`src/rtl/alu_operand_stage_pkg.sv`:
```
// Shared definitions for the ID/EX operand stage and the ALU it feeds:
// default widths, ALUSel opcode encodings and the hard-zero register index.
package alu_operand_stage_pkg;

    localparam int unsigned DEFAULT_DATA_W = 32;
    localparam int unsigned DEFAULT_REG_AW = 5;
    localparam int unsigned DEFAULT_SEL_W  = 4;

    // Register x0 always reads as zero and is never a forwarding target.
    localparam int unsigned REG_ZERO = 0;

    // ALUSel encodings, shared with the ALU decoder.
    typedef enum logic [DEFAULT_SEL_W-1:0] {
        ALU_AND = 4'b0000,
        ALU_OR  = 4'b0001,
        ALU_ADD = 4'b0010,
        ALU_SUB = 4'b0110,
        ALU_SLT = 4'b0111,
        ALU_NOR = 4'b1100
    } alu_sel_e;

endpackage

```
`src/rtl/alu_operand_stage_fwd_mux.sv`:
```
// Operand forwarding mux for one source register.
// Build option OPERAND_FWD_EN: when defined, EX/MEM then MEM/WB results bypass
// the register-file value; when undefined, the register-file value is used
// directly. x0 reads as zero in both builds.
module alu_operand_stage_fwd_mux
    import alu_operand_stage_pkg::*;
#(
    parameter int unsigned DATA_W = DEFAULT_DATA_W,
    parameter int unsigned REG_AW = DEFAULT_REG_AW
) (
    input  logic [REG_AW-1:0] i_idx,
    input  logic [DATA_W-1:0] i_rf,
    input  logic              i_ex_we,
    input  logic [REG_AW-1:0] i_ex_rd,
    input  logic [DATA_W-1:0] i_ex_res,
    input  logic              i_wb_we,
    input  logic [REG_AW-1:0] i_wb_rd,
    input  logic [DATA_W-1:0] i_wb_data,
    output logic [DATA_W-1:0] o_val
);

`ifndef OPERAND_FWD_EN
    // Writeback ports are intentionally ignored in the non-forwarding build.
    logic w_unused_fwd;
    assign w_unused_fwd = ^{i_ex_we, i_ex_rd, i_ex_res, i_wb_we, i_wb_rd, i_wb_data};
`endif

    // Select the operand value: zero register, then youngest producer, then regfile.
    always_comb begin
        o_val = i_rf;
        if (i_idx == REG_AW'(REG_ZERO)) begin
            o_val = '0;
        end
`ifdef OPERAND_FWD_EN
        else if (i_ex_we && (i_ex_rd == i_idx)) begin
            o_val = i_ex_res;
        end else if (i_wb_we && (i_wb_rd == i_idx)) begin
            o_val = i_wb_data;
        end
`endif
    end

endmodule

```
`src/rtl/alu_operand_stage.sv`:
```
// ID/EX pipeline stage feeding the ALU: registers operands, ALUSel and
// destination/control, forwards from EX/MEM and MEM/WB, and inserts one bubble
// on a load-use hazard. Build option OPERAND_FWD_EN enables forwarding.
module alu_operand_stage
    import alu_operand_stage_pkg::*;
#(
    parameter int unsigned DATA_W = DEFAULT_DATA_W,
    parameter int unsigned REG_AW = DEFAULT_REG_AW,
    parameter int unsigned SEL_W  = DEFAULT_SEL_W
) (
    input  logic              clk,
    input  logic              reset,
    input  logic              InValid,
    input  logic [DATA_W-1:0] RD1,
    input  logic [DATA_W-1:0] RD2,
    input  logic [DATA_W-1:0] Imm,
    input  logic [REG_AW-1:0] Rs,
    input  logic [REG_AW-1:0] Rt,
    input  logic [REG_AW-1:0] RdIn,
    input  logic              ALUSrc,
    input  logic [SEL_W-1:0]  ALUSelIn,
    input  logic              RegWriteIn,
    input  logic              MemReadIn,
    input  logic              ExMemRegWrite,
    input  logic [REG_AW-1:0] ExMemRd,
    input  logic [DATA_W-1:0] ExMemRes,
    input  logic              MemWbRegWrite,
    input  logic [REG_AW-1:0] MemWbRd,
    input  logic [DATA_W-1:0] MemWbData,
    input  logic              Stall,
    input  logic              Flush,
    output logic [DATA_W-1:0] OP1,
    output logic [DATA_W-1:0] OP2,
    output logic [SEL_W-1:0]  ALUSel,
    output logic [REG_AW-1:0] Rd,
    output logic              RegWrite,
    output logic              MemRead,
    output logic              OutValid,
    output logic              LoadUseStall
);

    logic [DATA_W-1:0] r_op1;
    logic [DATA_W-1:0] r_op2;
    logic [SEL_W-1:0]  r_alusel;
    logic [REG_AW-1:0] r_rd;
    logic              r_regwrite;
    logic              r_memread;
    logic              r_valid;

    logic [DATA_W-1:0] w_fwd_rs;
    logic [DATA_W-1:0] w_fwd_rt;
    logic [DATA_W-1:0] w_op2;
    logic              w_load_use;
    logic              w_bubble;

    alu_operand_stage_fwd_mux #(
        .DATA_W (DATA_W),
        .REG_AW (REG_AW)
    ) u_fwd_rs (
        .i_idx     (Rs),
        .i_rf      (RD1),
        .i_ex_we   (ExMemRegWrite),
        .i_ex_rd   (ExMemRd),
        .i_ex_res  (ExMemRes),
        .i_wb_we   (MemWbRegWrite),
        .i_wb_rd   (MemWbRd),
        .i_wb_data (MemWbData),
        .o_val     (w_fwd_rs)
    );

    alu_operand_stage_fwd_mux #(
        .DATA_W (DATA_W),
        .REG_AW (REG_AW)
    ) u_fwd_rt (
        .i_idx     (Rt),
        .i_rf      (RD2),
        .i_ex_we   (ExMemRegWrite),
        .i_ex_rd   (ExMemRd),
        .i_ex_res  (ExMemRes),
        .i_wb_we   (MemWbRegWrite),
        .i_wb_rd   (MemWbRd),
        .i_wb_data (MemWbData),
        .o_val     (w_fwd_rt)
    );

    // Load in this stage whose destination is a live source of the incoming instruction.
    // Rt only counts when it actually feeds OP2 (ALUSrc=0).
    assign w_load_use = r_valid & r_memread & (r_rd != REG_AW'(REG_ZERO)) & InValid &
                        ((r_rd == Rs) | ((r_rd == Rt) & ~ALUSrc));
    assign w_bubble   = w_load_use | ~InValid;
    assign w_op2      = ALUSrc ? Imm : w_fwd_rt;

    // Stage register: reset/flush clear, stall holds, hazard or no instruction bubbles.
    always_ff @(posedge clk) begin
        if (reset || Flush) begin
            r_op1      <= '0;
            r_op2      <= '0;
            r_alusel   <= '0;
            r_rd       <= '0;
            r_regwrite <= 1'b0;
            r_memread  <= 1'b0;
            r_valid    <= 1'b0;
        end else if (!Stall) begin
            if (w_bubble) begin
                r_op1      <= '0;
                r_op2      <= '0;
                r_alusel   <= '0;
                r_rd       <= '0;
                r_regwrite <= 1'b0;
                r_memread  <= 1'b0;
                r_valid    <= 1'b0;
            end else begin
                r_op1      <= w_fwd_rs;
                r_op2      <= w_op2;
                r_alusel   <= ALUSelIn;
                r_rd       <= RdIn;
                r_regwrite <= RegWriteIn;
                r_memread  <= MemReadIn;
                r_valid    <= 1'b1;
            end
        end
    end

    assign OP1          = r_op1;
    assign OP2          = r_op2;
    assign ALUSel       = r_alusel;
    assign Rd           = r_rd;
    assign RegWrite     = r_regwrite;
    assign MemRead      = r_memread;
    assign OutValid     = r_valid;
    assign LoadUseStall = w_load_use;

endmodule

```
`config.mk`:
```
export PLATFORM = asap7
export DESIGN_NAME = alu_operand_stage
export DESIGN_NICKNAME = d
export VERILOG_FILES = /design/src/rtl/alu_operand_stage_pkg.sv /design/src/rtl/alu_operand_stage_fwd_mux.sv /design/src/rtl/alu_operand_stage.sv
export SDC_FILE = /design/constraint.sdc
export NUM_CORES = 1
export LEC_CHECK = 0
export BUFFER_PORTS_ARGS = -buffer_cell BUFx2_ASAP7_75t_R
export CAP_MARGIN = 20
export CORE_MARGIN = 1
export CORE_UTILIZATION = 41
export CORNER = BC
export DETAILED_ROUTE_END_ITERATION = 8
export GPL_TIMING_DRIVEN = 0
export PLACE_DENSITY = 0.79
export RECOVER_POWER = 25
export SYNTH_ARGS = -nofsm -noshare
export SYNTH_HDL_FRONTEND = slang
export SYNTH_SLANG_ARGS = --single-unit
```
`constraint.sdc`:
```
# times in ps, capacitances in fF
create_clock -name clk -period 220 [get_ports clk]
set_clock_uncertainty 5 [all_clocks]
set_input_delay 33 -clock clk [delete_from_list [all_inputs] [get_ports clk]]
set_output_delay 33 -clock clk [all_outputs]
set_load 5 [all_outputs]
```
==> impl_metrics.toml, run 1 <==
[die]
dieArea_um2 = 153
placementRows = 38
die_x_um = 12.4
fp.dieH_um = 12.4
count_of_pins_on_the_block_boundary = 276
initial_utilization = 0.417
core_area_um2 = 106

[clock_network]
clock_tree.root_cell = "BUFx2_ASAP7_75t_R"
cts_num_sinks = 76
clkTransAtPathRegs_ps = 27
cts-htree-levels = 3
clkLatencyLatePin_ps = 47
clock_tree_from_tritoncts = "done"
ctsLongestPathBuffers = 2
cts-buffers-inserted = 9

[route]
firstDrtPassIters = 4
routed_wire_length_per_instance_um = 1.89
vias = 4265
remaining_drc_errors = 0
m3_wirelength_um = 548
viasPerCell = 6.47
drt-total-wl_um = 1250
drt_iter0_markers = 80
wl_m4_um = 205
wl_m2_um = 428
drtAntennaViolNets = 0

[sta]
finalCriticalPeriod_ps = 242
final-hold-violation-count = 0
setup-violations-final = 1
timing.final.ws_setup_ps = -22.3
drv_slew = 0
totalNegativeSetupSlack_ps = -22.3
worst_pin_slew_ps = 49.4
grt_setup_unrepaired = "yes"
max_freq_mhz = 4130
fin_hold_ws_ps = 3.58
fin_crit_sh = 1.10
max_slew_margin = 0.846

[hold_path]
timing.hold.worst.start = "RD2[12]"
worstHoldPathType = "in2reg"
worst_hold_path.endpoint = "OP2[12]"
hold-path-cell-count = 3

[placement]
place.port_buffers = 198
placement.setup.worst_slack_ps = 2.36
globalplace.congestion = 0.561
placedInstanceArea_um2 = 60.8
dp.final_hpwl_um = 972

[yosys]
synth_area_leaders = "DFFHQNx1_ASAP7_75t_R 50%, AO32x1_ASAP7_75t_R 20%, AO22x1_ASAP7_75t_R 9.5%"
yosys.cell_count.top_type = "INVx1_ASAP7_75t_R"
ys.warnings.count = 1
ys_types = 21
sequential_share_of_the_synthesized_area = 0.502
number_of_synthesized_register_bits = 76
main_flop_type_after_synthesis = "DFFHQNx1_ASAP7_75t_R"
mappedNetlistNets = 516
synth_async_sr_flop_share = 0
synthesis.area_um2 = 44.1
synth.top_cell.area_share = 0.502
average_footprint_of_a_synthesized_cell_um2 = 0.139
synth_top_area_cell = "DFFHQNx1_ASAP7_75t_R"
post_synth_most_frequent_cells = "80 x INVx1_ASAP7_75t_R, 76 x DFFHQNx1_ASAP7_75t_R, 75 x AO32x1_ASAP7_75t_R"
synthesis.instances = 317

[grt]
grt_pass1_vias = 4274
grt_first_pass_wirelength_um = 1940
grtUsageTotal = 0.0976
pin_count_of_the_biggest_net_entering_global_routing = 13
gr-total-overflow = 0

[power]
reported_leakage_power_nw = 39.7
ir_worst_vdd_mv = 7.34
power_density_mw_per_mm2 = 16600

[final_layout]
flow.area_growth_from_synthesis_pct = 51.3
nFillCells = 550
nets = 778
share_of_post_route_cells_with_drive_strength_above_1 = 0.528
utilization = 0.631
footprint_of_the_multi_input_gates_um2 = 16.1
diodes = 0
layout.cell_area.non_filler_um2 = 66.8
seq_area_um2 = 22.2

[setup_path]
crit_arrival_ps = 204
worst_setup_path_start_kind = "register"
r2r.worst_path.cells = 7
worstSetupEndpointType = "primary output"
r2r-end = "OP2[19]"
worstPathRequired_ps = 182
rrSetupSlack_ps = 10
timing.setup.critical_path_class = "reg2out"
worst_r2r_startpoint = "Rd[0]"
cp_max_fo = 4

[run_status]
status = "complete, but fails checks"
failed_checks = "negative setup slack"

[job]
drv.max_cap_violation_count = 0
## critical path, stage by stage, from the launching register on
cell and delay, ps:
DFFHQNx1_ASAP7_75t_R 51, XNOR2x2_ASAP7_75t_R 28, OR5x1_ASAP7_75t_R 29, OA21x2_ASAP7_75t_R 15, OR2x2_ASAP7_75t_R 17, INVx2_ASAP7_75t_R 6
BUFx6f_ASAP7_75t_R 13
## logic make-up (layout without fill, tap and decap cells)
family | after synthesis | count (layout) | synth area share
compound gates | 111 | 111 | 0.302
xor+xnor | 10 | 10 | 0.0383
buf+inv | 109 | 375 | 0.132
simple gates | 11 | 11 | 0.0248
flops | 76 | 76 | 0.502
## worst max path at each step
stage / startpoint / to / slack (ps)
3_5_place_dp: Rd[4] / OP2[23] / 2
4_1_cts: Rd[2] / LoadUseStall / -25
3_3_place_gp: Rd[4] / OP2[18] / 5
6_report: Rd[0] / LoadUseStall / -22
2_1_floorplan: Rd[0] / OP1[0] / 18
5_1_grt: Rd[1] / LoadUseStall / -30
## registers in the layout, indices dropped and copies added (netlist names)
register,cells
ALUSel,4
MemRead,1
OP1,32
OP2,32
OutValid,1
Rd,5
RegWrite,1
## cell usage in the layout (no fill, tap or decap), drive strengths merged
cell type  instances
NAND2              1
OR2                1
AO21               1
AND5               1
OR5                2
BUF              294
AO22              32
NOR2               1
XOR2               1
DFFHQN            76
XNOR2              9
AO32              75
OA21               3
INV               81
AND2               1
AND3               1
OR4                3
## timing repair
| action | CTS | global route |
|---|---|---|
| setup buffers | 1 | 0 |
| hold buffers | 43 | 9 |
| setup endpoints to repair | 1 | 1 |
| pin swaps | 5 | 1 |
| resized for setup | 7 | 0 |
| endpoints found under the hold margin | 43 | 9 |
## power breakdown
group,total (mW),switching (mW),internal [mW]
clock,0.401,0.181,0.220
sequential,0.536,0.00399,0.532
combinational,0.172,0.0766,0.0952
total,1.11,0.262,0.847
## final cells by class
cell class / instances / area share
sequential: 76 / 0.333
multi-input combinational: 132 / 0.242
timing repair buffer: 251 / 0.275
clock buffer: 14 / 0.0286
buffer: 29 / 0.0349
tap: 76 / 0.0332
inverter: 80 / 0.0526
clock inverter: 1 / 0.00109
## routing by layer
layer | up-vias | GRT usage | part of all wire
M3 | 365 | 0.182 | 0.44
M6 | 0 | 0 | 0
M4 | 87 | 0.0692 | 0.16
M1 | 1668 | - | -
M7 | - | 0 | 0
M2 | 2145 | 0.196 | 0.34
M5 | 0 | 0.0359 | 0.051
## metrics by stage
| step | power [mW] | cells |
|---|---|---|
| 6_report | 1.11 | 659 |
| 2_1_floorplan | 0.637 | 317 |
| 3_5_place_dp | 0.707 | 591 |
| 3_3_place_gp | 0.705 | 591 |
| 4_1_cts | 1.11 | 650 |
| 5_1_grt | 1.14 | 659 |
Note: power is estimated with default switching activity, not from simulation.
==> inputs of run 2 (changes only) <==
ABC_AREA = 1   (was default)
CORE_UTILIZATION = 49   (was 41)
PLACE_DENSITY = 0.81   (was 0.79)
==> run 2 against run 1 <==
Net effect:
- the flow still finishes with violations (negative setup slack)
- critical path depth stayed put
- area after synthesis up 64%
- via count up 35%
- global-route usage grew 0.76 points
- worst setup slack better by 19 ps
- core utilization up 3.2 points
- cell area grew 43%
- combinational power rose by 64%
- flip-flop and latch count unchanged
- critical path type unchanged
- largest cell class is now multi-input combinational cells
- largest power group unchanged
==> impl_metrics.toml, run 2 <==
[setup_path]
timing.critical_path.cells = "XOR2x2, NAND2x1, NOR3x1, OAI21x1, INVx3, BUFx6f"
crit_arrival_ps = 185
worstSetupEndpointType = "primary output"
rrSetupSlack_ps = -0.1
worstPathRequired_ps = 182
timing.setup.critical_path_class = "reg2out"
critPathTopFamily = "flip-flops"
max_stage_delay_ps = 49
buffers_inverters_on_critical_path = 2
worst_setup_path_start_kind = "register"
cp_max_fo = 4
slowest_cell_on_the_critical_path = "DFFHQNx1_ASAP7_75t_R"

[route]
drt-total-wl_um = 1730
wl_m4_um = 191
m3_wirelength_um = 804
routed_wire_length_per_instance_um = 1.90
viasPerCell = 6.32
remaining_drc_errors = 0
vias = 5760
wl_m2_um = 627
drt_iter0_markers = 97
drtAntennaViolNets = 0
firstDrtPassIters = 3
route.top_layer_used = "M5"

[job]
drv.max_cap_violation_count = 0

[yosys]
ys_types = 24
post_synth_most_frequent_cells = "114 x NAND2x1_ASAP7_75t_R, 79 x INVx1_ASAP7_75t_R, 77 x AOI21x1_ASAP7_75t_R"
synth_area_leaders = "DFFHQNx1_ASAP7_75t_R 31%, NAND3x1_ASAP7_75t_R 17%, NAND2x1_ASAP7_75t_R 14%"
synth.top_cell.area_share = 0.307
average_footprint_of_a_synthesized_cell_um2 = 0.123
yosys.cell_count.top_type = "NAND2x1_ASAP7_75t_R"
synthesis.instances = 588
sequential_share_of_the_synthesized_area = 0.307
number_of_synthesized_register_bits = 76
synth_async_sr_flop_share = 0
mappedNetlistNets = 787
ys.warnings.count = 1
synthesis.area_um2 = 72.2
synth_top_area_cell = "DFFHQNx1_ASAP7_75t_R"
main_flop_type_after_synthesis = "DFFHQNx1_ASAP7_75t_R"

[sta]
finalCriticalPeriod_ps = 223
grt_setup_unrepaired = "yes"
drv_slew = 0
max_slew_margin = 0.778
setup-violations-final = 2
final-hold-violation-count = 0
timing.final.ws_setup_ps = -3.39
totalNegativeSetupSlack_ps = -3.50
fin_crit_sh = 1.02
worst_pin_slew_ps = 71.0
max_freq_mhz = 4480

[power]
reported_leakage_power_nw = 65.4
power_frac_comb = 0.234
sequential_power_share = 0.445
netSwitchingPower_uw = 347
total_power_draw_mw = 1.21
power_density_mw_per_mm2 = 12700
int_pwr_uw = 859
pwr-share-clk = 0.321
ir_worst_vdd_mv = 3.60
netSwitchingFraction = 0.288

[grt]
grt_pass1_vias = 5731
gr-total-overflow = 0
pin_count_of_the_biggest_net_entering_global_routing = 19
grt_first_pass_wirelength_um = 2660
grtUsageTotal = 0.105

[run_status]
status = "complete, but fails checks"
failed_checks = "negative setup slack"

[final_layout]
share_of_post_route_cells_with_drive_strength_above_1 = 0.414
diodes = 0
nFillCells = 750
layout_commonest_cell = "BUFx2_ASAP7_75t_R"
most_used_cells_in_the_layout_excluding_fill_and_tap_cells = "245 x BUFx2_ASAP7_75t_R, 114 x NAND2x1_ASAP7_75t_R, 78 x INVx1_ASAP7_75t_R"
nets = 1019
instances_no_fill = 912
utilization = 0.663
flow.area_growth_from_synthesis_pct = 31.8
layout.cell_area.non_filler_um2 = 95.2

[clock_network]
cts-htree-levels = 3
clock_tree_from_tritoncts = "done"
cts-buffers-inserted = 9
clkLatencyLatePin_ps = 47
ctsLongestPathBuffers = 2
cts_num_sinks = 76
clkTransAtPathRegs_ps = 19
clock_tree.root_cell = "BUFx4_ASAP7_75t_R"

[placement]
placedInstanceArea_um2 = 89.2
dp.final_hpwl_um = 1350
globalplace.congestion = 0.601
place.port_buffers = 198
dp.cells = 874

[die]
core_area_um2 = 144
count_of_pins_on_the_block_boundary = 276
fp.dieH_um = 14.1
die_x_um = 14.1
initial_utilization = 0.503
dieArea_um2 = 200
placementRows = 44

[hold_path]
worstHoldPathType = "in2reg"
[run 2: changes by cell type after synthesis, moves of 5 or more]
cell and delta:
NAND2x1_ASAP7_75t_R +113, AOI21x1_ASAP7_75t_R +77, AO32x1_ASAP7_75t_R -75, NAND3x1_ASAP7_75t_R +75
NOR2x1_ASAP7_75t_R +34, AO22x1_ASAP7_75t_R -32, AND2x2_ASAP7_75t_R +31, AO21x1_ASAP7_75t_R +31
BUFx2_ASAP7_75t_R +12, XOR2x2_ASAP7_75t_R +8, XNOR2x1_ASAP7_75t_R -6, BUFx3_ASAP7_75t_R +5
[run 2: worst paths after layout]
check / from / depth (start not counted) / end
worst max-delay path: Rd[1] / 6 / LoadUseStall
worst max register to register: Rd[1] / 10 / OutValid
worst min-delay path: RD1[0] / 4 / OP1[0]
worst min register to register: OP1[12] / 3 / OP1[12]
[run 2: repair_timing]
item / CTS / global route
cloned: 0 / 4
gates resized for setup: 7 / 36
setup endpoints to repair: 1 / 37
setup buffers: 3 / 8
pin swaps: 5 / 14
hold endpoints to repair: 11 / 0
hold buffers: 11 / 0
[run 2: power groups by stage]
stage          Combinational [mW]  Sequential, mW  Clock, mW
3_5_place_dp                0.271           0.556          0
5_1_grt                     0.294           0.536      0.407
6_report                    0.282           0.536      0.388
4_1_cts                     0.277           0.537      0.392
3_3_place_gp                0.268           0.556          0
2_1_floorplan               0.190           0.556          0
[run 2: tightest hold or removal path, stage by stage]
cell	delay [ps]
BUFx2_ASAP7_75t_R	10
AND2x2_ASAP7_75t_R	14
NAND3x2_ASAP7_75t_R	7
AOI21x1_ASAP7_75t_R	6
[run 2: final cells by class]
type                    count  area [um^2]  area share
plain buffers              45         4.04      0.0424
clock buffers              13         1.69      0.0178
clock inverters             2        0.175     0.00184
inverters                  80         3.54      0.0372
multi-input cells         384         43.6       0.457
flip-flops and latches     76         22.2       0.233
well taps                  88         2.57      0.0270
repair buffers            224         17.5       0.183
[run 2: stage by stage]
step	setup WS (ps)	hold slack [ps]
after floorplan	8.45	34.7
after global placement	-15.3	40.0
after detailed placement	-17.1	40.5
after CTS	-24.9	8.01
after global routing	-10.9	3.01
final	-3.39	4.82
[run 2: logic make-up after synthesis]
family | share of synthesized area
flops | 0.307
buf+inv | 0.108
compound gates | 0.165
simple gates | 0.398
xor+xnor | 0.0222
[run 2: metal layers]
metal / global-route usage / vias up
M1: - / 2286
M2: 0.226 / 2981
M3: 0.205 / 383
M4: 0.0373 / 110
M5: 0.0473 / 0
M6: 0 / 0
M7: 0 / -
==> inputs of run 3 (changes only) <==
ABC_AREA = default   (was 1)
CORE_MARGIN = default   (was 1)
CORE_UTILIZATION = 33   (was 49)
PLACE_DENSITY = 0.66   (was 0.81)
==> run 3 against run 2 <==
Net effect:
- the flow still finishes with violations (negative setup slack)
- first-iteration DRC count down 21%
- clock power is 12% lower
- sequential share of layout area rose by 10 points
- fmax is 7.2% lower
- cell count down 28%
- worst setup slack worse by 17 ps
- count of clock-buffer cells in the layout unchanged
- combinational power down 40%
- total power decreased by 13%
- register-to-register slack better by 12 ps
- core utilization shrank 16 points
- hold slack worse by 0.097 ps
- largest power group unchanged
- highest routed layer unchanged
==> impl_metrics.toml, run 3 (synthesis results as in run 1) <==
[route]
vias = 4116
routed_wire_length_per_instance_um = 1.85
drtAntennaViolNets = 0
wl_m4_um = 203
drt-total-wl_um = 1210
drt_iter0_markers = 77
m3_wirelength_um = 479
remaining_drc_errors = 0
firstDrtPassIters = 3
wl_m2_um = 445
viasPerCell = 6.26

[clock_network]
clkTransAtPathRegs_ps = 17
ctsLongestPathBuffers = 2
clkLatencyLatePin_ps = 46
cts_num_sinks = 76
clock_tree.root_cell = "BUFx4_ASAP7_75t_R"
cts-buffers-inserted = 9
cts-htree-levels = 3
clock_tree_from_tritoncts = "done"

[final_layout]
nFillCells = 654
diodes = 0
nets = 769
layout_commonest_cell = "BUFx2_ASAP7_75t_R"
share_of_post_route_cells_with_drive_strength_above_1 = 0.517
most_used_cells_in_the_layout_excluding_fill_and_tap_cells = "266 x BUFx2_ASAP7_75t_R, 80 x INVx1_ASAP7_75t_R, 75 x AO32x1_ASAP7_75t_R"
flow.area_growth_from_synthesis_pct = 49.3
utilization = 0.505

[setup_path]
rrSetupSlack_ps = 12
crit_arrival_ps = 203
worstSetupEndpointType = "primary output"
worstPathRequired_ps = 182
cp_max_fo = 4
worst_r2r_startpoint = "Rd[0]"
r2r-end = "OP2[21]"
r2r.worst_path.cells = 7
timing.setup.critical_path_class = "reg2out"
worst_setup_path_start_kind = "register"

[power]
int_pwr_uw = 799
ir_worst_vdd_mv = 4.89
total_power_draw_mw = 1.05
power_frac_comb = 0.160
reported_leakage_power_nw = 38.8
power_density_mw_per_mm2 = 15900
pwr-share-clk = 0.326
netSwitchingFraction = 0.237
netSwitchingPower_uw = 248
sequential_power_share = 0.514

[sta]
max_slew_margin = 0.844
grt_setup_unrepaired = "yes"
totalNegativeSetupSlack_ps = -20.7
timing.final.ws_setup_ps = -20.7
worst_pin_slew_ps = 50.0
finalCriticalPeriod_ps = 241
max_freq_mhz = 4150
fin_crit_sh = 1.09
drv_slew = 0
setup-violations-final = 1
final-hold-violation-count = 0

[die]
dieArea_um2 = 184
placementRows = 42
core_area_um2 = 130
initial_utilization = 0.338
count_of_pins_on_the_block_boundary = 276
fp.dieH_um = 13.6
die_x_um = 13.6

[run_status]
failed_checks = "negative setup slack"
status = "complete, but fails checks"

[hold_path]
worst_hold_path.endpoint = "OP2[16]"
timing.hold.worst.start = "RD2[16]"
worstHoldPathType = "in2reg"
hold-path-cell-count = 3

[placement]
dp.final_hpwl_um = 968
place.port_buffers = 198
globalplace.congestion = 0.559

[job]
drv.max_cap_violation_count = 0

[grt]
grt_first_pass_wirelength_um = 1860
gr-total-overflow = 0
grt_pass1_vias = 4047
pin_count_of_the_biggest_net_entering_global_routing = 12
grtUsageTotal = 0.0797
==> run 3: cell types whose count changed in the layout (fill, tap and decap cells not counted), sizes merged, moves of 3 or more <==
cell   change
AO32      +75
XOR2       -8
AO21      -31
XNOR2      +8
NAND3     -75
AOI21     -77
NOR2      -34
NAND2    -113
AND2      -31
AO22      +32
OA21       +3
==> run 3: timing repair <==
| action | in CTS | in global routing |
|---|---|---|
| setup endpoints to repair | 1 | 1 |
| hold buffers | 43 | 0 |
| hold endpoints to repair | 43 | 0 |
| cloned | 0 | 0 |
| setup buffers | 1 | 0 |
| gates resized for setup | 3 | 0 |
| pin swaps | 4 | 2 |
==> run 3: layout make-up <==
class	instances	area, um^2	share of cell area
well taps	84	2.45	0.0372
flip-flops and latches	76	22.2	0.337
multi-input cells	132	16.1	0.245
clock inverters	1	0.0729	0.00111
repair buffers	242	17.7	0.268
inverters	80	3.50	0.0531
clock buffers	13	1.53	0.0232
plain buffers	29	2.33	0.0354
==> run 3: per-stage QoR <==
stage	instances	area, um^2	setup WS, ps	hold WS [ps]
2_1_floorplan	317	44.1	18.4	30.6
3_3_place_gp	599	61.0	2.95	38.0
3_5_place_dp	599	61.0	2.82	38.3
4_1_cts	657	65.9	-23.4	3.60
5_1_grt	657	65.9	-29.1	1.89
6_report	657	65.9	-20.7	4.72
==> run 3: power groups by stage <==
| stage | Sequential [mW] | Clock [mW] | Combinational (mW) |
|---|---|---|---|
| finish | 0.538 | 0.342 | 0.168 |
| detailed placement | 0.557 | 0 | 0.151 |
| floorplan | 0.556 | 0 | 0.0804 |
| global route | 0.537 | 0.363 | 0.176 |
| CTS | 0.538 | 0.346 | 0.168 |
| global placement | 0.557 | 0 | 0.150 |
==> run 3: worst max path at each step <==
stage,startpoint,to,depth (start not counted),slack (ps)
after detailed placement,Rd[4],OP2[15],7,3
final,Rd[0],LoadUseStall,6,-21
after floorplan,Rd[0],OP1[0],7,18
after CTS,Rd[0],LoadUseStall,6,-23
after global routing,Rd[2],LoadUseStall,6,-29
after global placement,Rd[4],OP2[20],7,3
==> run 3: critical path: stages, from the launching register on <==
cell and delay (ps):
DFFHQNx1_ASAP7_75t_R 49, XNOR2x2_ASAP7_75t_R 29, OR4x1_ASAP7_75t_R 22, OA21x2_ASAP7_75t_R 18
OR2x2_ASAP7_75t_R 16, INVx1_ASAP7_75t_R 6, BUFx3_ASAP7_75t_R 16
==> run 3: layer usage <==
layer	part of all wire	GRT usage	vias up
M7	0	0	-
M6	0	0	0
M5	0.071	0.0407	0
M4	0.17	0.0580	95
M3	0.39	0.131	331
M2	0.37	0.169	2039
M1	-	-	1651
